[config.mk]
export PLATFORM = asap7
export DESIGN_NAME = nice_stream_line_arb
export DESIGN_NICKNAME = d
export VERILOG_FILES = /design/src/rtl/nice_stream_line_arb.sv
export SDC_FILE = /design/constraint.sdc
export NUM_CORES = 1
export LEC_CHECK = 0
export ABC_CLOCK_PERIOD_IN_PS = 380
export BUFFER_PORTS_ARGS = -buffer_cell BUFx2_ASAP7_75t_R
export CORE_ASPECT_RATIO = 0.6
export CORE_UTILIZATION = 40
export CORNER = BC
export DETAILED_ROUTE_END_ITERATION = 10
export PLACE_DENSITY = 0.67
export SYNTH_ARGS = -nofsm -noshare
export SYNTH_HDL_FRONTEND = slang
export SYNTH_SLANG_ARGS = --single-unit
[constraint.sdc]
# times in ps, capacitances in fF
create_clock -name clk -period 380 [get_ports clk]
set_clock_uncertainty 15 [all_clocks]
set_input_delay 19 -clock clk [delete_from_list [all_inputs] [get_ports clk]]
set_output_delay 19 -clock clk [all_outputs]
set_load 10 [all_outputs]
[src/rtl/nice_stream_line_arb.sv]
// Line-granular round-robin arbiter: one producer owns the shared byte stream
// until it sends a newline ('\n' or '\r') or hits MAX_LINE bytes.
module nice_stream_line_arb #(
    parameter  int NUM_REQ  = 4,
    parameter  int DATA_W   = 8,
    parameter  int MAX_LINE = 256,
    localparam int SRC_W    = $clog2(NUM_REQ),
    localparam int CNT_W    = $clog2(MAX_LINE + 1)
) (
    input  logic                      clk,
    input  logic                      rst_n,
    input  logic [NUM_REQ-1:0]        req_valid,
    input  logic [NUM_REQ*DATA_W-1:0] req_data,
    output logic [NUM_REQ-1:0]        req_ready,
    output logic                      out_valid,
    output logic [DATA_W-1:0]         out_data,
    input  logic                      out_ready,
    output logic [SRC_W-1:0]          out_src,
    output logic                      out_sol,
    output logic                      busy,
    output logic                      cut_evt
);

    typedef enum logic {IDLE, LOCKED} state_t;

    state_t             state;
    logic [SRC_W-1:0]   grant;
    logic [SRC_W-1:0]   last_grant;
    logic [SRC_W-1:0]   next_grant;
    logic [SRC_W:0]     idx;
    logic               any_req;
    logic [CNT_W-1:0]   byte_cnt;
    logic [DATA_W-1:0]  slot [NUM_REQ];
    logic               fire;
    logic               is_nl;
    logic               last_byte;

    always_comb begin
        for (int i = 0; i < NUM_REQ; i++) begin
            slot[i] = req_data[i*DATA_W +: DATA_W];
        end
    end

    // Scan farthest-to-nearest from last_grant so the nearest valid requester is the final assignment.
    always_comb begin
        next_grant = last_grant;
        any_req    = 1'b0;
        idx        = '0;
        for (int k = NUM_REQ; k >= 1; k--) begin
            idx = {1'b0, last_grant} + (SRC_W+1)'(k);
            if (idx >= (SRC_W+1)'(NUM_REQ)) begin
                idx = idx - (SRC_W+1)'(NUM_REQ);
            end
            if (req_valid[idx[SRC_W-1:0]]) begin
                next_grant = idx[SRC_W-1:0];
                any_req    = 1'b1;
            end
        end
    end

    always_comb begin
        req_ready = '0;
        out_valid = 1'b0;
        out_data  = '0;
        out_sol   = 1'b0;
        if (state == LOCKED) begin
            req_ready[grant] = out_ready;
            out_valid        = req_valid[grant];
            out_data         = slot[grant];
            out_sol          = (byte_cnt == '0);
        end
    end

    assign fire      = out_valid && out_ready;
    assign is_nl     = (out_data[7:0] == 8'h0A) || (out_data[7:0] == 8'h0D);
    assign last_byte = (byte_cnt == CNT_W'(MAX_LINE - 1));
    assign busy      = (state == LOCKED);
    assign out_src   = grant;

    // A newline on the final allowed byte is an ordinary release, so cut_evt stays low.
    always_ff @(posedge clk or negedge rst_n) begin
        if (!rst_n) begin
            state      <= IDLE;
            grant      <= '0;
            last_grant <= SRC_W'(NUM_REQ - 1);
            byte_cnt   <= '0;
            cut_evt    <= 1'b0;
        end else begin
            cut_evt <= 1'b0;
            case (state)
                IDLE: begin
                    if (any_req) begin
                        grant    <= next_grant;
                        byte_cnt <= '0;
                        state    <= LOCKED;
                    end
                end
                LOCKED: begin
                    if (fire) begin
                        if (is_nl || last_byte) begin
                            state      <= IDLE;
                            last_grant <= grant;
                            byte_cnt   <= '0;
                            cut_evt    <= !is_nl;
                        end else begin
                            byte_cnt <= byte_cnt + CNT_W'(1);
                        end
                    end
                end
                default: state <= IDLE;
            endcase
        end
    end

endmodule
==> out/metrics.yaml, run 1 <==
outcome: "finished, final reports clean"
fillerInstances: 335
leading_cell_type_in_the_layout_fill_and_taps_excluded: "BUFx2_ASAP7_75t_R"
ir_worst_vdd_uv: 8010
route.detailed.drc: 0
hold_path.class: "in -> reg"
floorplan.die_area_sq_um: 87.2
m3WireLength_um: 197
report.final.setup_viol: 0
rows: 20
synth_sequential_area_ratio: 0.268
cts.htree.levels: 1
maxCapViolations: 0
synth_area_sq_um: 21.2
finalNetCount: 292
finalHoldViolations: 0
post_drt_via_cell_ratio: 6.66
worstReg2RegStart: "out_src[1]"
dp_worst_setup_slack_ps: 91.1
postSynthRegisterBits: 15
die_h_um: 7.65
timing.critical_path.from: "out_src[1]"
timing.critical_path.from_type: "flop"
slew_headroom: 0.795
leakagePower_nw: 14.5
worstSkewPairLatency_ps: 32
synth.area.top_cells: "DFFASRHQNx1_ASAP7_75t_R, OA211x2_ASAP7_75t_R, NAND2x1_ASAP7_75t_R"
post_synth_num_cell_types: 33
clockRootBuffer: "BUFx2_ASAP7_75t_R"
power_mw: 0.600
synth.top_cell.area_share: 0.268
timing.final.max_slew_violations: 0
post_synth_inst_count: 182
area_growth_from_synthesis_to_layout_pct: 27.2
max-clock-path-buffers: 2
cts_sinks: 15
synth.largest_area_cell: "DFFASRHQNx1_ASAP7_75t_R"
via_count_of_the_first_global_routing_pass: 1693
start_util: 0.421
estimated_wirelength_of_the_detail_placed_design_um: 406
fin_crit_sh: 0.777
globalplace.congestion: 0.524
timing.final.ws_setup_ps: 84.8
final.setup.tns_ps: 0
grt_use_total: 0.0674
leading_cell_types_in_the_layout_fill_and_taps_excluded: "BUFx2_ASAP7_75t_R, INVx1_ASAP7_75t_R, OA211x2_ASAP7_75t_R, NAND2x1_ASAP7_75t_R, OR3x1_ASAP7_75t_R"
yosys_warnings: 1
drt_iter0_markers: 66
post_cts_setup_buffer_count: 0
largest_net_degree_at_the_start_of_global_routing: 34
clock_buffer_count_from_cts: 3
pwr_density_cell_nw_per_um2: 22200
final_antenna_net_count: 0
vias: 1944
cts-resized-gates: 0
timing_worst_slew_pin_value_ps: 65.6
antenna-diode-count: 0
io_pins: 57
buffer_ports.inserted: 56
dr.pass1.iters: 2
core_area_sq_um: 50.4
m4WireLength_um: 47
grt_overflow: 0
tritoncts_clock_tree: "done"
post_synth.cell_area_avg_sq_um: 0.117
critPathArrivalTime_ps: 299
wire_length_of_the_first_global_routing_pass_um: 783
wl_m2_um: 207
critPathRequiredTime_ps: 384
routedWlPerCell_um: 1.69
fmaxAchievable_mhz: 3390
critical_path_class: "reg -> reg"
asyncSetResetFlopFracSynth: 1.00
synth_flop_cell: "DFFASRHQNx1_ASAP7_75t_R"
rsz0062_at_grt: "false"
finalCriticalPeriod_ps: 295
die_width_um: 11.4
fraction_of_layout_instances_using_a_drive_strength_above_1: 0.448
hold_path.startpoint: "req_valid[2]"
totalWireLength_um: 493
clock_transition_at_the_registers_of_the_reported_paths_ps: 19
critical_path_peak_fanout: 15
worstSetupEndpointType: "flop"
[where the power goes]
part | internal (mW) | leakage, nW | switching [mW]
Combinational | 0.175 | 12.6 | 0.290
Clock | 0.0140 | 0.174 | 0.0182
Sequential | 0.0752 | 1.67 | 0.0278
[layer usage]
metal / GRT usage / share of wire / vias to the layer above
M7: 0 / 0 / -
M6: 0 / 0 / 0
M5: 0.0211 / 0.083 / 0
M4: 0.0215 / 0.095 / 54
M3: 0.109 / 0.40 / 124
M2: 0.181 / 0.42 / 1004
M1: - / - / 762
[cell families after synthesis]
kind of cell | Yosys count | synth area share
other cells | 1 | 0.00206
compound gates | 52 | 0.316
xor+xnor | 1 | 0.00755
buf+inv | 45 | 0.115
simple gates | 68 | 0.291
flops | 15 | 0.268
[final cells by class]
cell class | count | area, sq um | share of cell area
multi-input combinational | 121 | 13.1 | 0.483
sequential | 15 | 5.69 | 0.210
timing repair buffer | 62 | 4.62 | 0.171
inverter | 35 | 1.55 | 0.0572
tap | 40 | 1.17 | 0.0431
tie | 15 | 0.656 | 0.0243
clock buffer | 4 | 0.292 | 0.0108
[sequential cells by signal (all words and copies together), names as in the netlist]
name and flops:
busy 1, cut_evt 1, out_src 2, byte_cnt 9, last_grant 2
[cell usage after synthesis (3+ instances only)]
library cell,count
AO21x1_ASAP7_75t_R,3
BUFx2_ASAP7_75t_R,6
AND3x1_ASAP7_75t_R,3
AND2x2_ASAP7_75t_R,4
NOR2x1_ASAP7_75t_R,5
OR3x1_ASAP7_75t_R,17
OR2x2_ASAP7_75t_R,3
OR4x1_ASAP7_75t_R,5
NAND2x1_ASAP7_75t_R,25
OA21x2_ASAP7_75t_R,4
DFFASRHQNx1_ASAP7_75t_R,15
OA211x2_ASAP7_75t_R,28
AND4x1_ASAP7_75t_R,3
INVx1_ASAP7_75t_R,34
AOI22x1_ASAP7_75t_R,4
[what timing repair did]
action	4_1_cts	5_1_grt
hold buffers	3	0
hold endpoints to repair	15	0
setup endpoints to repair	0	0
[critical path: stages (launching register included)]
cell and delay [ps]:
DFFASRHQNx1_ASAP7_75t_R 41, BUFx3_ASAP7_75t_R 22, INVx1_ASAP7_75t_R 34, OA211x2_ASAP7_75t_R 46
OA31x2_ASAP7_75t_R 32, OR5x1_ASAP7_75t_R 44, XOR2x2_ASAP7_75t_R 28, OA21x2_ASAP7_75t_R 15
[stage by stage]
step / area, sq um / hold slack (ps) / std cells / util
floorplan: 21.9 / -21.8 / 196 / -
global placement: 26.5 / 9.81 / 285 / 0.526
detailed placement: 26.5 / 9.85 / 285 / 0.526
CTS: 27.0 / 5.82 / 292 / 0.536
global route: 27.0 / 5.99 / 292 / 0.536
finish: 27.0 / 6.05 / 292 / 0.536
[final timing paths]
kind	to	slack, ps	cells after the start
max reg2reg	byte_cnt[6]	85	7
min	out_src[0]	6	4
max in group asynchronous	last_grant[0]	313	4
min in group asynchronous	byte_cnt[7]	9	4
max	byte_cnt[6]	85	7
min reg2reg	byte_cnt[8]	34	2
No activity file was read; power rests on OpenSTA's default activity.
==> run 2: changes to the inputs <==
Settings changed: ABC_AREA set to 1, ABC_CLOCK_PERIOD_IN_PS 380 to 240.
Clock period 380 ps to 240 ps, I/O delays scaled along.
==> run 2 against run 1 <==
- power grew 110%
- setup slack worse by 79 ps
- via count increased by 14%
- critical path type unchanged
- largest power group unchanged
==> out/metrics.yaml, run 2 <==
dr.pass1.iters: 4  # +2
r2r_end: "last_grant[0]"
critPathRequiredTime_ps: 244  # -139 ps
post_synth.cell_area_avg_sq_um: 0.115  # -1.2%
proportion_of_power_drawn_by_the_clock_network: 0.041  # -0.013
switching_fraction_of_total_power: 0.569  # +0.0101
buffer_ports.inserted: 56  # unchanged
leading_cell_type_in_the_layout_fill_and_taps_excluded: "BUFx2_ASAP7_75t_R"
hold_path.class: "in -> async"
critical_path_peak_fanout: 7  # -8
clockRootBuffer: "BUFx2_ASAP7_75t_R"
post_synth_num_cell_types: 30  # -9.1%
start_util: 0.410  # -0.0114
post_synth_inst_count: 231  # +27%
globalplace.congestion: 0.517  # -1.3%
seqPwrFrac: 0.132  # -0.040
drt_iter0_markers: 42  # -36%
finalHoldViolations: 0  # unchanged
timing.critical_path.from_type: "flop"
report.final.setup_viol: 0  # unchanged
critical_path.max_stage_delay_ps: 41  # -5 ps
rsz0062_at_grt: "true"
route.detailed.drc: 0  # unchanged
die_h_um: 8.32  # +8.9%
rows: 23  # +15%
final.setup.tns_ps: 0  # unchanged
routedWlPerCell_um: 1.56  # -7.6%
leading_cell_types_in_the_layout_fill_and_taps_excluded: "BUFx2_ASAP7_75t_R, NAND2x1_ASAP7_75t_R, AOI21x1_ASAP7_75t_R, INVx1_ASAP7_75t_R, NOR2x1_ASAP7_75t_R"
synth_cell_count_leaders: "NAND2x1_ASAP7_75t_R, AOI21x1_ASAP7_75t_R, INVx1_ASAP7_75t_R"
wl_m2_um: 255  # +23%
maxCapViolations: 0  # unchanged
postSynthRegisterBits: 15  # unchanged
pwr_density_cell_nw_per_um2: 36700  # +65%
clock_transition_at_the_registers_of_the_reported_paths_ps: 20  # about the same
via_count_of_the_first_global_routing_pass: 2097  # +24%
antenna-diode-count: 0  # unchanged
clock_buffer_count_from_cts: 3  # unchanged
post-synth-top-count-cell: "NAND2x1_ASAP7_75t_R"
grt_overflow: 0  # unchanged
finalCriticalPeriod_ps: 234  # -61.2 ps
final_antenna_net_count: 0  # unchanged
totalWireLength_um: 574  # +16%
core_area_sq_um: 65.1  # +29%
cts.htree.levels: 1  # unchanged
power_mw: 1.26  # +110%
synth_flop_cell: "DFFASRHQNx1_ASAP7_75t_R"
wire_length_of_the_first_global_routing_pass_um: 915  # +17%
comb_power_share: 0.827  # +0.052
cp_cell_sequence: "BUFx3 -> BUFx6f -> BUFx6f -> NAND2x1 -> AOI21x1 -> OAI21x1 -> NAND2x1 -> NOR2x1 -> OAI21x1 -> AOI21x1 -> NAND2x1 -> NAND2x1"
largest_reg_flops: 9  # unchanged
timing.final.max_slew_violations: 0  # unchanged
outcome: "finished, final reports clean"
timing_worst_slew_pin_value_ps: 51.8  # -13.8 ps
crit_buf_inv: 3  # +1
estimated_wirelength_of_the_detail_placed_design_um: 472  # +16%
worstSetupEndpointType: "flop"
m3WireLength_um: 232  # +18%
ff2ff_path_depth: 12  # +5
grt_use_total: 0.0673  # -0.000116
timing.final.ws_setup_ps: 6.08  # -78.8 ps
synth.largest_area_cell: "DFFASRHQNx1_ASAP7_75t_R"
fmaxAchievable_mhz: 4270  # +26%
fraction_of_layout_instances_using_a_drive_strength_above_1: 0.366  # -0.0820
cellInternalPower_mw: 0.544  # +110%
worstSkewPairLatency_ps: 32  # about the same
synth_area_sq_um: 26.7  # +25%
floorplan.die_area_sq_um: 104  # +20%
final_core_utilization: 0.529  # -0.00648
largest_net_degree_at_the_start_of_global_routing: 16  # -53%
ir_worst_vdd_uv: 12000  # +50%
critPathArrivalTime_ps: 238  # -61 ps
synth.area.top_cells: "DFFASRHQNx1_ASAP7_75t_R, NAND2x1_ASAP7_75t_R, AOI21x1_ASAP7_75t_R"
regToRegSetupSlack_ps: 6  # -79 ps
asyncSetResetFlopFracSynth: 1.00  # unchanged
max_flop_register: "byte_cnt"
critPathTopFamily: "compound AO/OA/AOI/OAI gates"
synth.top_cell.area_share: 0.213  # -0.0543
power.net_switching_mw: 0.720  # +110%
fin_crit_sh: 0.975  # +0.198
yosys_warnings: 1  # unchanged
dp_worst_setup_slack_ps: 0.304  # -90.8 ps
max-clock-path-buffers: 2  # unchanged
io_pins: 57  # unchanged
die_width_um: 12.5  # +9.9%
path_common_cell: "NAND2x1_ASAP7_75t_R"
leakagePower_nw: 20.2  # +40%
worstReg2RegStart: "out_src[0]"
post_drt_via_cell_ratio: 6.04  # -9.3%
slew_headroom: 0.838  # +0.0432
cp_slowest_cell: "DFFASRHQNx1_ASAP7_75t_R"
area_growth_from_synthesis_to_layout_pct: 29.2
tritoncts_clock_tree: "done"
critical_path_class: "reg -> reg"
m4WireLength_um: 53  # +13%
vias: 2222  # +14%
cts_sinks: 15  # unchanged
fillerInstances: 393  # +17%
synth_sequential_area_ratio: 0.213  # -0.0543
finalNetCount: 362  # +24%
==> run 2: logic make-up (layout without fill, tap and decap cells) <==
kind of cell	Yosys count	in the layout	share of synthesized area
simple gates	103	103	0.361
compound gates	64	64	0.267
other cells	1	15	0.00164
buf+inv	42	119	0.121
flops	15	15	0.213
xor+xnor	6	6	0.0361
==> run 2: area by class of cell <==
cell class                 count  area, sq um  area share
tap                           46         1.34      0.0389
clock buffer                   4        0.292     0.00847
timing repair buffer          85         7.07       0.205
sequential                    15         5.69       0.165
multi-input combinational    173         18.0       0.522
tie                           15        0.656      0.0191
inverter                      30         1.40      0.0406
==> run 2: worst register-to-register path, stage delays in order, from the launching register on <==
cell                     delay (ps)
DFFASRHQNx1_ASAP7_75t_R          41
BUFx3_ASAP7_75t_R                19
BUFx6f_ASAP7_75t_R               17
BUFx6f_ASAP7_75t_R               17
NAND2x1_ASAP7_75t_R              10
AOI21x1_ASAP7_75t_R              10
OAI21x1_ASAP7_75t_R              13
NAND2x1_ASAP7_75t_R               8
NOR2x1_ASAP7_75t_R               13
OAI21x1_ASAP7_75t_R              20
AOI21x1_ASAP7_75t_R              20
NAND2x1_ASAP7_75t_R              10
NAND2x1_ASAP7_75t_R               9
==> run 2: per-stage QoR <==
stage	instances	hold slack, ps	instance area, sq um
2_1_floorplan	245	-28.8	27.3
3_3_place_gp	352	3.29	32.7
3_5_place_dp	352	3.09	32.7
4_1_cts	360	1.15	33.4
5_1_grt	368	1.84	34.4
6_report	368	2.31	34.4
==> run 2: worst max-delay path by stage <==
stage                     from            end  slack, ps  cells after the start
finish              out_src[0]  last_grant[0]          6                     12
global route        out_src[0]  last_grant[0]         -1                     12
CTS                 out_src[0]    byte_cnt[2]        0.4                     10
detailed placement  out_src[0]    byte_cnt[7]        0.3                      9
global placement    out_src[0]    byte_cnt[2]          2                     10
floorplan           out_src[0]  last_grant[0]         -7                     12
==> run 2: power groups by stage <==
stage	sequential, mW	clock [mW]	combinational (mW)
6_report	0.167	0.0522	1.05
2_1_floorplan	0.160	0	0.871
3_3_place_gp	0.173	0	0.978
5_1_grt	0.169	0.0566	1.08
3_5_place_dp	0.173	0	0.981
4_1_cts	0.171	0.0541	0.987
==> run 2: layer usage <==
metal,vias up,GRT usage,share of wire
M4,36,0.0224,0.092
M5,0,0.0289,0.057
M2,1175,0.171,0.44
M6,0,0,0
M7,-,0,0
M3,111,0.110,0.40
M1,900,-,-
==> run 2: timing repair <==
item / 4_1_cts / 5_1_grt
resized for setup: 2 / 7
setup endpoints to repair: 2 / 12
setup buffers: 1 / 6
hold buffers: 3 / 0
hold endpoints to repair: 15 / 0
pin swaps: 0 / 9
cloned: 0 / 2
==> run 3: changes to the inputs <==
Settings changed: ABC_AREA 1 to unset, CTS_CLUSTER_DIAMETER set to 25, PLACE_DENSITY 0.67 to 0.75.
==> run 3 against run 2 <==
- the run now ends with setup timing unresolved
- combinational power decreased by 23%
- clock power increased by 0.8%
- count of clock-buffer cells in the layout unchanged
- cell count decreased by 17%
- via count decreased by 10%
- global-route usage increased by 0.17 points
==> out/metrics.yaml, run 3 (synthesis results as in run 1) <==
final_antenna_net_count: 0  # unchanged
max_flop_register: "byte_cnt"
fraction_of_layout_instances_using_a_drive_strength_above_1: 0.481  # +0.115
cts.htree.levels: 1  # unchanged
post_drt_via_cell_ratio: 6.52  # +7.9%
dp_worst_setup_slack_ps: 3.12  # +2.82 ps
proportion_of_power_drawn_by_the_clock_network: 0.052  # +0.011
critPathArrivalTime_ps: 255  # +16 ps
estimated_wirelength_of_the_detail_placed_design_um: 403  # -15%
report.final.setup_viol: 5  # +5
routedWlPerCell_um: 1.63  # +4.3%
slew_headroom: 0.822  # -0.0167
final.setup.tns_ps: -4.16  # -4.16 ps
critical_path_peak_fanout: 11  # +4
worstSkewPairLatency_ps: 32  # about the same
critPathRequiredTime_ps: 253  # +9 ps
numPlacedInstances: 297  # -16%
via_count_of_the_first_global_routing_pass: 1794  # -14%
cts-resized-gates: 0  # -2
clock_transition_at_the_registers_of_the_reported_paths_ps: 20  # about the same
dr.pass1.iters: 4  # unchanged
leading_cell_type_in_the_layout_fill_and_taps_excluded: "BUFx2_ASAP7_75t_R"
grt.m2_usage: 0.178  # +0.00623
worstReg2RegStart: "out_src[0]"
drt_iter0_markers: 50  # +19%
tritoncts_clock_tree: "done"
post_cts_setup_buffer_count: 0  # -1
globalplace.congestion: 0.510  # -1.4%
finalNetCount: 306  # -15%
max-clock-path-buffers: 2  # unchanged
seqPwrFrac: 0.147  # +0.015
fmaxAchievable_mhz: 4140  # -3.1%
rsz0062_at_grt: "true"
antenna-diode-count: 0  # unchanged
die_width_um: 11.4  # -9.0%
timing.critical_path.from: "out_src[0]"
clock_buffer_count_from_cts: 3  # unchanged
critical_path_class: "reg -> reg"
r2r_end: "last_grant[0]"
fin_crit_sh: 1.01  # +0.0317
pwr_density_cell_nw_per_um2: 35500  # -3.2%
vias: 1994  # -10%
totalWireLength_um: 498  # -13%
timing.final.max_slew_violations: 0  # unchanged
fillerInstances: 278  # -29%
area_growth_from_synthesis_to_layout_pct: 33.8
leading_cell_types_in_the_layout_fill_and_taps_excluded: "BUFx2_ASAP7_75t_R, INVx1_ASAP7_75t_R, OA211x2_ASAP7_75t_R, NAND2x1_ASAP7_75t_R, OR3x1_ASAP7_75t_R"
most_used_layer_global_route: "M2"
largest_reg_flops: 9  # unchanged
start_util: 0.421  # +0.0114
failed_checks: "setup timing"
clockRootBuffer: "BUFx2_ASAP7_75t_R"
route.detailed.drc: 0  # unchanged
core_area_sq_um: 50.4  # -22%
outcome: "complete, but fails checks"
power.net_switching_mw: 0.544  # -24%
multi_input_comb_area_sq_um: 13.1  # -27%
timing.critical_path.from_type: "flop"
cts_sinks: 15  # unchanged
wire_length_of_the_first_global_routing_pass_um: 811  # -11%
cellInternalPower_mw: 0.466  # -14%
floorplan.die_area_sq_um: 87.2  # -16%
regToRegSetupSlack_ps: -2  # -8 ps
timing_worst_slew_pin_value_ps: 57.1  # +5.34 ps
maxCapViolations: 0  # unchanged
timing.final.ws_setup_ps: -1.52  # -7.60 ps
die_h_um: 7.65  # -8.1%
hold_path.class: "in -> async"
switching_fraction_of_total_power: 0.539  # -0.0306
rows: 20  # -13%
comb_power_share: 0.801  # -0.026
timing.hold.ws_ps: 1.92  # -0.393 ps
grt_overflow: 0  # unchanged
seq_area_sq_um: 5.69  # unchanged
worstSetupEndpointType: "flop"
finalNonFillerCells: 306  # -17%
buffer_ports.inserted: 56  # unchanged
grt_use_total: 0.0690  # +0.00167
ir_worst_vdd_uv: 16000  # +33%
io_pins: 57  # unchanged
ff2ff_path_depth: 9  # -3
leakagePower_nw: 16.1  # -20%
largest_net_degree_at_the_start_of_global_routing: 27  # +11
finalCriticalPeriod_ps: 242  # +7.60 ps
m3_usage: 0.119  # +0.00885
grt_util_m4: 0.0269  # +0.00452
finalHoldViolations: 0  # unchanged
[run 3: cell types whose count changed in the layout (fill, tap and decap cells not counted), sizes merged, moves of 9 or more]
cell,previous run,this run
AOI21,31,1
NOR2,21,5
OAI21,15,2
OA211,0,28
AO21,12,3
BUF,89,80
NAND2,58,25
OR3,0,18
[run 3: power groups by stage]
stage / clock (mW) / sequential, mW / combinational, mW
after CTS: 0.0529 / 0.148 / 0.811
final: 0.0526 / 0.149 / 0.809
after global routing: 0.0555 / 0.150 / 0.835
after floorplan: 0 / 0.157 / 0.642
after detailed placement: 0 / 0.151 / 0.808
after global placement: 0 / 0.150 / 0.807
[run 3: final cells by class]
type,instances,share of cell area
multi-input cells,121,0.459
repair buffers,76,0.211
flip-flops and latches,15,0.200
inverters,35,0.0554
well taps,40,0.0410
tie cells,15,0.0231
clock buffers,4,0.0103
[run 3: layer usage]
layer  part of all wire  routed length [um]  up-vias
M5                0.056                  28        0
M2                 0.42                 210     1035
M7                    0                   0        -
M1                    -                   -      790
M3                 0.40                 201      128
M4                 0.11                  56       41
M6                    0                   0        0
[run 3: worst max-delay path, stage by stage, from the launching register on]
cell	delay (ps)
DFFASRHQNx1_ASAP7_75t_R	48
BUFx3_ASAP7_75t_R	25
BUFx6f_ASAP7_75t_R	18
NAND2x1_ASAP7_75t_R	8
OA211x2_ASAP7_75t_R	24
OA22x2_ASAP7_75t_R	18
AOI22x1_ASAP7_75t_R	9
BUFx3_ASAP7_75t_R	19
OR4x1_ASAP7_75t_R	25
OA211x2_ASAP7_75t_R	25
[run 3: how the worst max path moves through the flow]
stage                     cells after the start  slack, ps            end
after floorplan                               7       0.07    byte_cnt[6]
after global placement                        9          4  last_grant[0]
after detailed placement                      9          3  last_grant[0]
after CTS                                     9       -0.3  last_grant[0]
after global routing                          9         -7  last_grant[0]
final                                         9         -2  last_grant[0]
[run 3: metrics by stage]
stage / utilization / cell area, sq um / power, mW
6_report: 0.564 / 28.4 / 1.01
5_1_grt: 0.564 / 28.4 / 1.04
4_1_cts: 0.564 / 28.4 / 1.01
3_5_place_dp: 0.551 / 27.8 / 0.959
3_3_place_gp: 0.551 / 27.8 / 0.957
2_1_floorplan: - / 21.9 / 0.799
[run 3: timing repair]
action,in CTS,in global routing
hold endpoints to repair,16,0
hold buffers,5,0
endpoints found under the setup margin,1,16
